File: src/rtl/txhex_uart.sv
// txhex_uart: prints a DW-bit word as ASCII hex over an 8N1 serial line.
// Frame: optional "0x", DW/4 hex digits MSB-first, optional "\r\n" / "\n".
//
// state     | meaning
// ----------+-----------------------------------------------
// S_IDLE    | nothing in flight, line idle high
// S_PREFIX0 | sending '0' of the "0x" prefix
// S_PREFIX1 | sending 'x' of the "0x" prefix
// S_DIGIT   | sending one hex digit taken from the top nibble
// S_EOL_CR  | sending carriage return (0x0d)
// S_EOL_LF  | sending line feed (0x0a)
module txhex_uart #(
  parameter int DW              = 32,
  parameter int CLOCKS_PER_BAUD = 868,
  parameter int PREFIX          = 1,
  parameter int UPPER           = 0,
  parameter int EOL             = 2
) (
  input  logic          i_clk,
  input  logic          i_reset,
  input  logic          i_stb,
  input  logic [DW-1:0] i_data,
  output logic          o_busy,
  output logic          o_uart_tx
);

  localparam int          NDIG      = DW / 4;
  localparam int          NCHAR     = 2 * PREFIX + NDIG + EOL;
  localparam logic [23:0] BAUD_LAST = 24'(CLOCKS_PER_BAUD - 1);
  localparam logic [4:0]  CHAR_LAST = 5'(NCHAR - 1);
  localparam logic [4:0]  DIG_INIT  = 5'(NDIG);

  typedef enum logic [2:0] {
    S_IDLE, S_PREFIX0, S_PREFIX1, S_DIGIT, S_EOL_CR, S_EOL_LF
  } state_t;

  state_t        state_q, state_d, nxt_state;
  logic [DW-1:0] sreg_q, sreg_d;
  logic [4:0]    dig_left_q, dig_left_d;
  logic [4:0]    char_idx_q, char_idx_d;
  logic [7:0]    char_q, char_d;
  logic [3:0]    bit_q, bit_d;
  logic [23:0]   baud_q, baud_d;
  logic          tx_q, tx_d;
  logic          busy_q, busy_d;

  logic          load;
  logic [DW-1:0] src;
  logic [4:0]    dig_base;

  function automatic logic [7:0] hex_char(input logic [3:0] nib);
    if (nib < 4'd10) return 8'h30 + {4'h0, nib};
    else             return ((UPPER != 0) ? 8'h41 : 8'h61) + {4'h0, nib} - 8'd10;
  endfunction

  // Which character follows the one currently in flight (from idle: the first one).
  always_comb begin
    nxt_state = S_IDLE;
    case (state_q)
      S_IDLE:    nxt_state = (PREFIX != 0) ? S_PREFIX0 : S_DIGIT;
      S_PREFIX0: nxt_state = S_PREFIX1;
      S_PREFIX1: nxt_state = S_DIGIT;
      S_DIGIT: begin
        if (dig_left_q != 5'd0) nxt_state = S_DIGIT;
        else if (EOL == 2)      nxt_state = S_EOL_CR;
        else if (EOL == 1)      nxt_state = S_EOL_LF;
        else                    nxt_state = S_IDLE;
      end
      S_EOL_CR:  nxt_state = S_EOL_LF;
      default:   nxt_state = S_IDLE;
    endcase
  end

  // Bit engine and character sequencer: baud countdown, bit stepping, char loading.
  always_comb begin
    state_d    = state_q;
    sreg_d     = sreg_q;
    dig_left_d = dig_left_q;
    char_idx_d = char_idx_q;
    char_d     = char_q;
    bit_d      = bit_q;
    baud_d     = baud_q;
    tx_d       = tx_q;
    busy_d     = busy_q;
    load       = 1'b0;
    src        = sreg_q;
    dig_base   = dig_left_q;

    if (!busy_q) begin
      if (i_stb) begin
        load       = 1'b1;
        busy_d     = 1'b1;
        char_idx_d = 5'd0;
        src        = i_data;
        dig_base   = DIG_INIT;
      end
    end else if (baud_q != 24'd0) begin
      baud_d = baud_q - 24'd1;
    end else if (bit_q != 4'd9) begin
      bit_d  = bit_q + 4'd1;
      baud_d = BAUD_LAST;
      tx_d   = (bit_q == 4'd8) ? 1'b1 : char_q[bit_q[2:0]];
    end else if (char_idx_q == CHAR_LAST) begin
      busy_d     = 1'b0;
      state_d    = S_IDLE;
      char_idx_d = 5'd0;
      bit_d      = 4'd0;
      tx_d       = 1'b1;
    end else begin
      load       = 1'b1;
      char_idx_d = char_idx_q + 5'd1;
    end

    if (load) begin
      state_d    = nxt_state;
      bit_d      = 4'd0;
      baud_d     = BAUD_LAST;
      tx_d       = 1'b0;
      sreg_d     = src;
      dig_left_d = dig_base;
      case (nxt_state)
        S_PREFIX0: char_d = 8'h30;
        S_PREFIX1: char_d = 8'h78;
        S_DIGIT: begin
          char_d     = hex_char(src[DW-1 -: 4]);
          sreg_d     = src << 4;
          dig_left_d = dig_base - 5'd1;
        end
        S_EOL_CR:  char_d = 8'h0d;
        S_EOL_LF:  char_d = 8'h0a;
        default:   char_d = 8'h00;
      endcase
    end
  end

  // State registers; reset drops the line to idle and abandons any partial frame.
  always_ff @(posedge i_clk or posedge i_reset) begin
    if (i_reset) begin
      state_q    <= S_IDLE;
      sreg_q     <= '0;
      dig_left_q <= 5'd0;
      char_idx_q <= 5'd0;
      char_q     <= 8'h00;
      bit_q      <= 4'd0;
      baud_q     <= 24'd0;
      tx_q       <= 1'b1;
      busy_q     <= 1'b0;
    end else begin
      state_q    <= state_d;
      sreg_q     <= sreg_d;
      dig_left_q <= dig_left_d;
      char_idx_q <= char_idx_d;
      char_q     <= char_d;
      bit_q      <= bit_d;
      baud_q     <= baud_d;
      tx_q       <= tx_d;
      busy_q     <= busy_d;
    end
  end

  assign o_busy    = busy_q;
  assign o_uart_tx = tx_q;

endmodule

File: config.mk
export PLATFORM = ihp-sg13g2
export DESIGN_NAME = txhex_uart
export DESIGN_NICKNAME = d
export VERILOG_FILES = /design/src/rtl/txhex_uart.sv
export SDC_FILE = /design/constraint.sdc
export NUM_CORES = 1
export LEC_CHECK = 0
export BUFFER_PORTS_ARGS = -buffer_cell sg13g2_buf_2
export CORE_MARGIN = 20
export CORE_UTILIZATION = 61
export CTS_CLUSTER_DIAMETER = 50
export CTS_CLUSTER_SIZE = 8
export DETAILED_ROUTE_END_ITERATION = 12
export PLACE_DENSITY_LB_ADDON = 0.12
export REMOVE_ABC_BUFFERS = 1
export SYNTH_ARGS = -nofsm -noshare
export SYNTH_HDL_FRONTEND = slang
export SYNTH_SLANG_ARGS = --single-unit
File: constraint.sdc
create_clock -name i_clk -period 2.5 [get_ports i_clk]
set_clock_uncertainty 0.15 [all_clocks]
set_input_delay 0.125 -clock i_clk [delete_from_list [all_inputs] [get_ports i_clk]]
set_output_delay 0.125 -clock i_clk [all_outputs]
set_load 0.02 [all_outputs]
==> key figures, run 1 <==
Outcome
  • Status: finished, violations left
  • Violated checks: max-fanout violations

Finish
  • Fin area: 0.0104 sq mm
  • Non-Filler Instances: 649
  • Diodes inserted: 0
  • Area of the multi-input gates: 0.00436 sq mm
  • Area taken by flip-flops and latches: 0.00402 sq mm
  • Share of cells above drive strength 1: 10.2%
  • Most frequent cells in the layout: dfrbpq_1, inv_1, nor2_1, buf_1, mux2_1
  • Final #Nets: 672
  • Commonest non-fill, non-tap cell in the layout: dfrbpq_1
  • Fillers: 628
  • Fin util: 72.7%
  • Area growth syn-to-layout: 13.7%

Power and ir drop
  • P per Cell Area: 321 mW/mm^2
  • Max IR drop VDD: 6.23 mV
  • LEAKAGE: 319 nW
  • Design Power: 3.34 mW

Global routing
  • Vias in the first global route: 4582
  • Overflow after GRT: 0
  • Initial antenna violation count: 0
  • First-pass GRT wire length: 29.1 mm
  • GRT Total Usage: 9.52%
  • Pin count of the biggest net entering global routing: 17

Yosys
  • Mean Syn Cell Area: 17.0 sq um
  • Synth area leader: dfrbpq_1
  • Post-synthesis sequential area ratio: 43.8%
  • Synth Cell Area: 0.00917 sq mm
  • YS warnings: 1
  • Gate Count Post-Synth: 538
  • Seq cells post-synth: 82
  • Top FF cell, synth: dfrbpq_1
  • Synth top area share: 43.8%
  • Post-synthesis cell type count: 36
  • Ranking of synthesized cells by area: dfrbpq_1, mux2_1, mux4_1

Die
  • Die ar.: 0.0264 sq mm
  • IO Count: 37
  • Core box area: 0.0143 sq mm
  • Cell row count: 31
  • Die Wd: 163 um
  • Die H: 163 um
  • Tapcells inserted: 0
  • Starting density of the core: 63.9%

Setup path
  • CP endpoint kind: flip-flop
  • Critical setup path kind: flip-flop to flip-flop
  • Worst-path fanout max: 8
  • Worst path max stage delay: 380 ps
  • Worst setup SP type: flip-flop
  • CP max stage cell: a21oi_1
  • CP arrival: 2180 ps
  • CP cell instances: nor4_1, a21oi_1, buf_1, mux2_1, dlygate4sd3_1, nor2_1, a221oi_1
  • Worst endpoint required time: 2530 ps

STA
  • Worst slew pin tran: 503 ps
  • RSZ-0062 raised after global routing: false
  • Final slew viol count: 0
  • Fmax: 467 MHz
  • Max-fanout violation count: 1
  • Period utilisation layout: 85.7%
  • Setup TNS: 0 ps
  • Final Hold Fails: 0
  • Worst hold margin: 27.3 ps
  • Post-route setup slack: 357 ps
  • Setup-failing EPs final: 0
  • Slew headroom: 79.9%
  • Minimum clock period: 2140 ps

Place
  • Setup WS pre-CTS: 573 ps
  • IO Port Bufs: 36
  • Placed insts: 578
  • Gp weighted congestion: 0.501
  • Hpwl dp: 12.7 mm
  • Post-DP Area: 0.00930 sq mm

Flow run
  • Max-cap violations: 0

Drt
  • Antenna-violating nets left: 0
  • Wire length on Metal3: 7.81 mm
  • WL Metal2: 9.06 mm
  • Initial drt markers: 230
  • DRC: 0
  • Final WL: 17.6 mm
  • Detailed Routing Iterations Pass 1: 4
  • WL/cell: 27.2 um
  • DR vias/cell: 6.77
  • Metal4 WL post-DR: 725 um
  • Vias: 4395

Clocking
  • Max Root-Sink Buffers: 2
  • CTS clock-pin slew for the worst setup and hold paths: 40 ps
  • H-tree depth: 4
  • Clk Latency, worst-skew pair: 340 ps
  • Post-CTS setup buffers: 0
  • Clock Sinks: 82
  • Root Driver: buf_4
  • CTS tree: built
  • Num CTS Buffers: 17
  • Number of gates resized after CTS: 0

Min path
  • Tightest Hold Check Type: primary input to flip-flop
-- repair_timing --
action                                 4_1_cts  5_1_grt
setup endpoints to repair                    0        0
endpoints found under the hold margin       34        1
hold buffers                                39        1
-- cell usage after synthesis (3+ instances only) --
cell type  count
buf_4          7
or3_1          7
a21oi_1       20
mux2_1        47
xnor2_1        5
dfrbpq_1      82
buf_2         11
or2_1          3
nand2b_1      11
and4_1         3
and2_1         5
buf_1         19
a21o_1         4
nand2_1       23
nand4_1        9
a22oi_1        7
nor2b_1        7
a221oi_1      26
mux4_1        11
nand3_1       32
nor3_1        19
nor2_1        51
nor3_2         5
inv_1         43
o21ai_1       43
or4_1          7
nor4_2         3
buf_8          7
nor4_1        12
-- final timing paths --
check	startpoint	slack [ps]	endpoint	cells past startpoint
min reg2reg	sreg_q[1]	150	sreg_q[5]	2
min	i_data[29]	30	sreg_q[29]	3
max in group asynchronous	i_reset	1520	baud_q[19]	5
max	dig_left_q[0]	360	sreg_q[18]	7
max reg2reg	dig_left_q[0]	360	sreg_q[18]	7
min in group asynchronous	i_reset	100	dig_left_q[4]	3
-- kinds of logic (layout without fill, tap and decap cells) --
kind of cell | after synthesis | count (layout) | share of synthesized area [%]
compound gates | 101 | 101 | 11.9
xor+xnor | 7 | 7 | 1.11
buf+inv | 89 | 200 | 8.67
flops | 82 | 82 | 43.8
mux | 58 | 58 | 13.9
simple gates | 201 | 201 | 20.6
-- report_power, final --
group / switching (mW) / total, mW / internal (mW)
Sequential: 0.118 / 2.09 / 1.97
Combinational: 0.186 / 0.393 / 0.207
Clock: 0.366 / 0.866 / 0.500
Total: 0.670 / 3.34 / 2.67
-- per-layer routing --
metal   global-route usage, %  share of wire [%]
Metal2                   24.1                 51
Metal3                   14.8                 44
Metal4                  0.225                4.1
Metal5                      0               0.19
-- flip-flops by register name (all words and copies together) (netlist names) --
| signal | flops |
|---|---|
| char_q | 7 |
| o_uart_tx | 1 |
| baud_q | 24 |
| o_busy | 1 |
| dig_left_q | 5 |
| bit_q | 4 |
| sreg_q | 32 |
| state_q | 3 |
| char_idx_q | 5 |
-- critical path, delay by kind of cell (launching register included) --
family | cells | cell delay [ps]
AOI/OAI and AO/OA | 2 | 500
buffers and inverters | 2 | 610
DFF | 1 | 230
muxes | 1 | 170
and+or+nand+nor | 2 | 330
-- cell type report --
| type | count | area share, % |
|---|---|---|
| Timing Repair Buffer | 125 | 12.8 |
| Clock buffer | 17 | 3.76 |
| Sequential cell | 82 | 38.5 |
| Inverter | 44 | 2.35 |
| Multi-Input combinational cell | 367 | 41.8 |
| Clock inverter | 14 | 0.731 |
Note: power is estimated with default switching activity, not from simulation.
==> run 2, diff against run 1 <==
--- a/config.mk
+++ b/config.mk
@@ -7,7 +7,7 @@
 export LEC_CHECK = 0
 export BUFFER_PORTS_ARGS = -buffer_cell sg13g2_buf_2
 export CORE_MARGIN = 20
-export CORE_UTILIZATION = 61
+export CORE_UTILIZATION = 34
 export CTS_CLUSTER_DIAMETER = 50
 export CTS_CLUSTER_SIZE = 8
 export DETAILED_ROUTE_END_ITERATION = 12
==> run 2 against run 1 <==
The flow finishes with violations (negative hold slack, max-fanout violations). Routed wire length up 4.7%. Cell count down 2.2%. Fmax down 0.15%. Global-route usage down 3.4 points. Via count down 3.1%. Register-to-register slack about the same. Clock power up 64%. Non-clock buffer count down 14. Critical path type unchanged.
==> key figures, run 2 (same netlist as run 1, synthesis figures left out) <==
Drt
  • DRC: 0
  • DR vias/cell: 6.71
  • Antenna-violating nets left: 0
  • Final WL: 18.5 mm
  • Initial drt markers: 209
  • Vias: 4259
  • WL/cell: 29.1 um
  • Detailed Routing Iterations Pass 1: 4

Finish
  • Final #Nets: 658
  • Biggest regs: sreg_q: 32 flops, baud_q: 24 flops, char_q: 7 flops
  • Area of the multi-input gates: 0.00436 sq mm
  • Fillers: 1620
  • Diodes inserted: 0
  • Share of cells above drive strength 1: 10.2%
  • Biggest register: sreg_q
  • Commonest non-fill, non-tap cell in the layout: dfrbpq_1
  • Area taken by flip-flops and latches: 0.00402 sq mm
  • Fin util: 40.5%
  • Fin area: 0.0105 sq mm
  • Max FFs per register: 32
  • Non-Filler Instances: 635
  • Area growth syn-to-layout: 14.9%
  • Most frequent cells in the layout: dfrbpq_1, inv_1, nor2_1, buf_1, mux2_1

Global routing
  • Vias in the first global route: 4534
  • GRT Total Usage: 6.14%
  • Initial antenna violation count: 0
  • Overflow after GRT: 0
  • Pin count of the biggest net entering global routing: 17
  • First-pass GRT wire length: 29.6 mm

Die
  • Die Wd: 204 um
  • Tapcells inserted: 0
  • Core box area: 0.0260 sq mm
  • Cell row count: 42
  • Die ar.: 0.0417 sq mm
  • IO Count: 37
  • Die H: 204 um
  • Starting density of the core: 35.3%

Setup path
  • CP max stage cell: a21oi_1
  • Worst setup SP type: flip-flop
  • Reg2Reg Launch Point: dig_left_q[0]
  • Reg-to-Reg End: sreg_q[17]
  • R2R Setup Slk: 350 ps
  • Worst path max stage delay: 390 ps
  • Critical setup path kind: flip-flop to flip-flop
  • CP arrival: 2150 ps
  • Worst-path fanout max: 8
  • CP cell instances: nor4_1, a21oi_1, buf_1, mux2_1, dlygate4sd3_1, nor2_1, a221oi_1
  • Worst endpoint required time: 2510 ps
  • Worst Reg-to-Reg Cells: 7
  • Worst setup path startpoint: dig_left_q[0]
  • CP endpoint kind: flip-flop

Min path
  • Tightest Hold Check Type: primary input to asynchronous set/reset pin

Power and ir drop
  • Pint: 3.13 mW
  • Clock power frac: 36.7%
  • Comb pwr share: 9.4%
  • Max IR drop VDD: 5.13 mV
  • Switching share of power: 19.2%
  • Switch Pwr: 0.743 mW
  • Design Power: 3.88 mW
  • LEAKAGE: 1030 nW
  • P per Cell Area: 368 mW/mm^2
  • Reg power frac: 53.9%

STA
  • Setup-failing EPs final: 0
  • Worst hold margin: -1.40 ps
  • Fmax: 466 MHz
  • Minimum clock period: 2150 ps
  • Final Hold Fails: 3
  • RSZ-0062 raised after global routing: false
  • Max-fanout violation count: 1
  • Worst slew pin tran: 513 ps
  • Slew headroom: 79.6%
  • Final slew viol count: 0
  • Period utilisation layout: 85.8%

Clocking
  • CTS clock-pin slew for the worst setup and hold paths: 30 ps
  • Clock Sinks: 82
  • Clk Latency, worst-skew pair: 300 ps
  • Max Root-Sink Buffers: 2
  • CTS tree: built
  • Root Driver: buf_8
  • Num CTS Buffers: 17
  • H-tree depth: 4

Outcome
  • Status: finished, violations left
  • Violated checks: negative hold slack, max-fanout violations

Place
  • Gp weighted congestion: 0.470
  • Placed insts: 580
  • IO Port Bufs: 36
  • Post-DP Area: 0.00932 sq mm
  • Hpwl dp: 14.1 mm

Flow run
  • Max-cap violations: 0
[run 2: cell count changes in the layout (fill, tap and decap cells not counted), sizes merged]
cell / before / now
dlygate4sd3: 40 / 24
buf: 102 / 104
[run 2: metal layers]
layer | GRT usage, % | vias up | routed length [um]
Metal5 | 0 | - | 0
Metal3 | 10.8 | 46 | 8930
Metal1 | - | 2196 | -
Metal4 | 0 | 0 | 151
Metal2 | 14.1 | 2017 | 9370
[run 2: what timing repair did]
item | in CTS | in global routing
hold buffers | 24 | 0
hold endpoints to repair | 22 | 0
resized for setup | 0 | 0
setup buffers | 0 | 0
[run 2: metrics by stage]
step	TNS, ps	setup slack [ps]	hold WS, ps
after floorplan	-39.2	-19.6	73.7
after global placement	0	581	137
after detailed placement	0	512	136
after CTS	0	388	1.80
after global routing	0	232	17.8
final	0	354	-1.40
[run 2: how the worst max path moves through the flow]
stage	to	slack, ps
4_1_cts	sreg_q[17]	390
3_3_place_gp	sreg_q[21]	580
2_1_floorplan	baud_q[12]	-20
6_report	sreg_q[17]	350
5_1_grt	sreg_q[19]	230
3_5_place_dp	char_q[5]	510
[run 2: critical path: cells and delay by family (launching register included)]
family | cells | cell delay (ps)
mux | 1 | 180
flops | 1 | 230
buf+inv | 2 | 630
compound gates | 2 | 480
simple gates | 2 | 350
[run 2: layout make-up]
cell class	count	share of cell area, %
repair buffers	111	10.3
flip-flops and latches	82	38.1
inverters	44	2.33
multi-input cells	367	41.4
clock buffers	17	7.11
clock inverters	14	0.724
[run 2: power by group through the flow]
stage               clock [mW]  sequential (mW)  combinational, mW
floorplan                    0             2.07              0.255
global placement             0             2.09              0.336
detailed placement           0             2.10              0.342
CTS                       1.45             2.09              0.367
global route              1.51             2.10              0.412
finish                    1.42             2.09              0.366
==> run 3, diff against run 2 <==
--- a/config.mk
+++ b/config.mk
@@ -5,6 +5,7 @@
 export SDC_FILE = /design/constraint.sdc
 export NUM_CORES = 1
 export LEC_CHECK = 0
+export ABC_AREA = 1
 export BUFFER_PORTS_ARGS = -buffer_cell sg13g2_buf_2
 export CORE_MARGIN = 20
 export CORE_UTILIZATION = 34
==> run 3 against run 2 <==
The flow finishes with violations (max-fanout violations). Sequential cell count is the same. Via count shrank 2.1%. Final area shrank 5.8%. Hold slack gained 22 ps. Highest routed layer unchanged. Routed wire length shrank 15%. Synthesized cell count grew 17%. Largest power group unchanged.
==> key figures, run 3 <==
Drt
  • DR vias/cell: 5.73
  • DRC: 0
  • Detailed Routing Iterations Pass 1: 4
  • Vias: 4168
  • Initial drt markers: 203
  • Antenna-violating nets left: 0
  • WL/cell: 21.4 um
  • Final WL: 15.6 mm

Min path
  • Tightest Hold Check Type: primary input to flip-flop

Global routing
  • GRT Total Usage: 5.61%
  • Pin count of the biggest net entering global routing: 17
  • First-pass GRT wire length: 25.5 mm
  • Vias in the first global route: 4207
  • Initial antenna violation count: 0
  • Overflow after GRT: 0

Die
  • Die Wd: 199 um
  • Starting density of the core: 34.9%
  • Cell row count: 41
  • Die H: 199 um
  • IO Count: 37
  • Core box area: 0.0246 sq mm
  • Die ar.: 0.0396 sq mm
  • Tapcells inserted: 0

Power and ir drop
  • LEAKAGE: 964 nW
  • Comb pwr share: 9.8%
  • Switch Pwr: 0.734 mW
  • Clock power frac: 37.3%
  • Reg power frac: 52.9%
  • P per Cell Area: 388 mW/mm^2
  • Max IR drop VDD: 3.69 mV
  • Pint: 3.12 mW
  • Switching share of power: 19.1%

Clocking
  • # hold bufs at CTS: 5
  • Number of gates resized after CTS: 0
  • H-tree depth: 4
  • Post-CTS setup buffers: 0
  • Clk Latency, worst-skew pair: 300 ps
  • Clock Sinks: 82
  • Max Root-Sink Buffers: 2
  • Root Driver: buf_8
  • Num CTS Buffers: 17
  • CTS tree: built
  • CTS clock-pin slew for the worst setup and hold paths: 30 ps

Yosys
  • Top-count cell post-synth: nand2_1
  • Seq cells post-synth: 82
  • Ranking of synthesized cells by area: dfrbpq_1, nand2_1, o21ai_1
  • Post-synthesis cell type count: 30
  • Synth top area share: 46.7%
  • Mean Syn Cell Area: 13.6 sq um
  • Gate Count Post-Synth: 631
  • YS warnings: 1
  • Synth Cell Area: 0.00860 sq mm
  • Synth area leader: dfrbpq_1
  • Synth top cells by count: nand2_1, o21ai_1, dfrbpq_1
  • Post-synthesis sequential area ratio: 46.7%
  • Top FF cell, synth: dfrbpq_1

Outcome
  • Violated checks: max-fanout violations
  • Status: finished, violations left

Finish
  • Fin area: 0.00992 sq mm
  • Final #Nets: 751
  • Diodes inserted: 0
  • Biggest regs: sreg_q: 32 flops, baud_q: 24 flops, char_q: 7 flops
  • Commonest non-fill, non-tap cell in the layout: nand2_1
  • Share of cells above drive strength 1: 9.07%
  • Max FFs per register: 32
  • Fillers: 1585
  • Biggest register: sreg_q
  • Area of the multi-input gates: 0.00387 sq mm
  • Area growth syn-to-layout: 15.3%
  • Area taken by flip-flops and latches: 0.00402 sq mm
  • Fin util: 40.3%
  • Most frequent cells in the layout: nand2_1, o21ai_1, dfrbpq_1, inv_1, nor2_1

STA
  • Minimum clock period: 2170 ps
  • Post-route setup slack: 330 ps
  • Worst hold margin: 20.4 ps
  • RSZ-0062 raised after global routing: false
  • Slew headroom: 87.0%
  • Fmax: 461 MHz
  • Final Hold Fails: 0
  • Period utilisation layout: 86.8%
  • Max-fanout violation count: 1
  • Setup-failing EPs final: 0
  • Worst slew pin tran: 325 ps
  • Final slew viol count: 0

Place
  • Gp weighted congestion: 0.491
  • IO Port Bufs: 36
  • Post-DP Area: 0.00901 sq mm
  • Setup WS pre-CTS: 348 ps
  • Hpwl dp: 11.8 mm

Setup path
  • Worst path max stage delay: 340 ps
  • Worst setup SP type: flip-flop
  • CP bufs+invs: 2
  • CP max stage cell: o21ai_1
  • Worst-path fanout max: 8
  • CP arrival: 2190 ps
  • CP endpoint kind: flip-flop
  • CP cell instances: nor2_2, nand4_1, nor3_2, nand4_1, o21ai_1, buf_8, buf_1, o21ai_1, o21ai_1
  • Critical setup path kind: flip-flop to flip-flop
  • CP dominant cell by count: o21ai_1
  • Worst endpoint required time: 2520 ps
  • Worst path top cell family by delay: simple AND/OR/NAND/NOR gates

Flow run
  • Max-cap violations: 0
[run 3: cell count changes in the layout (fill, tap and decap cells not counted), moves of 7 or more]
| cell | previous run | this run |
|---|---|---|
| mux2_1 | 47 | 7 |
| nand3_1 | 32 | 17 |
| o21ai_1 | 43 | 110 |
| or4_1 | 7 | 0 |
| a221oi_1 | 26 | 0 |
| inv_1 | 57 | 79 |
| a21oi_1 | 20 | 38 |
| mux4_1 | 11 | 0 |
| nor4_1 | 12 | 2 |
| nor2_1 | 51 | 76 |
| dlygate4sd3_1 | 24 | 5 |
| nand2_1 | 23 | 139 |
| or3_1 | 7 | 0 |
[run 3: worst paths after layout]
check	from	end	slack [ps]	depth (start not counted)
max	baud_q[0]	sreg_q[9]	330	9
min	i_data[5]	sreg_q[5]	20	5
max reg2reg	baud_q[0]	sreg_q[9]	330	9
min reg2reg	baud_q[23]	baud_q[23]	120	2
max in group asynchronous	i_reset	sreg_q[15]	1150	6
min in group asynchronous	i_reset	sreg_q[20]	360	3
[run 3: final cells by class]
| cell class | instances | share of cell area, % |
|---|---|---|
| Clock buffer | 17 | 7.55 |
| Clock inverter | 14 | 0.768 |
| Inverter | 67 | 3.75 |
| Multi-Input combinational cell | 452 | 39.0 |
| Sequential cell | 82 | 40.5 |
| Timing Repair Buffer | 96 | 8.43 |
[run 3: logic make-up (layout without fill, tap and decap cells)]
kind of cell | after synthesis | in the layout | synth area share [%]
and+or+nand+nor | 286 | 286 | 26.1
AOI/OAI and AO/OA | 150 | 150 | 15.9
buffers and inverters | 97 | 194 | 8.31
DFF | 82 | 82 | 46.7
xor gates and xnor gates | 9 | 9 | 1.52
muxes | 7 | 7 | 1.48
[run 3: power by group through the flow]
stage | combinational (mW) | clock, mW | sequential (mW)
6_report | 0.377 | 1.44 | 2.04
5_1_grt | 0.436 | 1.52 | 2.05
4_1_cts | 0.377 | 1.46 | 2.04
3_5_place_dp | 0.369 | 0 | 2.06
3_3_place_gp | 0.367 | 0 | 2.05
2_1_floorplan | 0.292 | 0 | 2.04
[run 3: stage by stage]
step,power (mW),setup TNS (ps),std cells
floorplan,2.33,-16700,601
CTS,3.88,0,728
global placement,2.42,0,692
detailed placement,2.42,0,692
finish,3.85,0,728
global route,4.00,0,728
[run 3: metal layers]
metal	global-route usage [%]	vias to the layer above	wire (um)
Metal1	-	2289	-
Metal2	13.9	1846	8550
Metal3	9.04	33	6890
Metal4	0	0	170
Metal5	0	-	0
[run 3: worst min-delay path, stage by stage]
cell and delay [ps]:
buf_2 60, o21ai_1 110, nor2_1 40, a21oi_1 50, o21ai_1 50
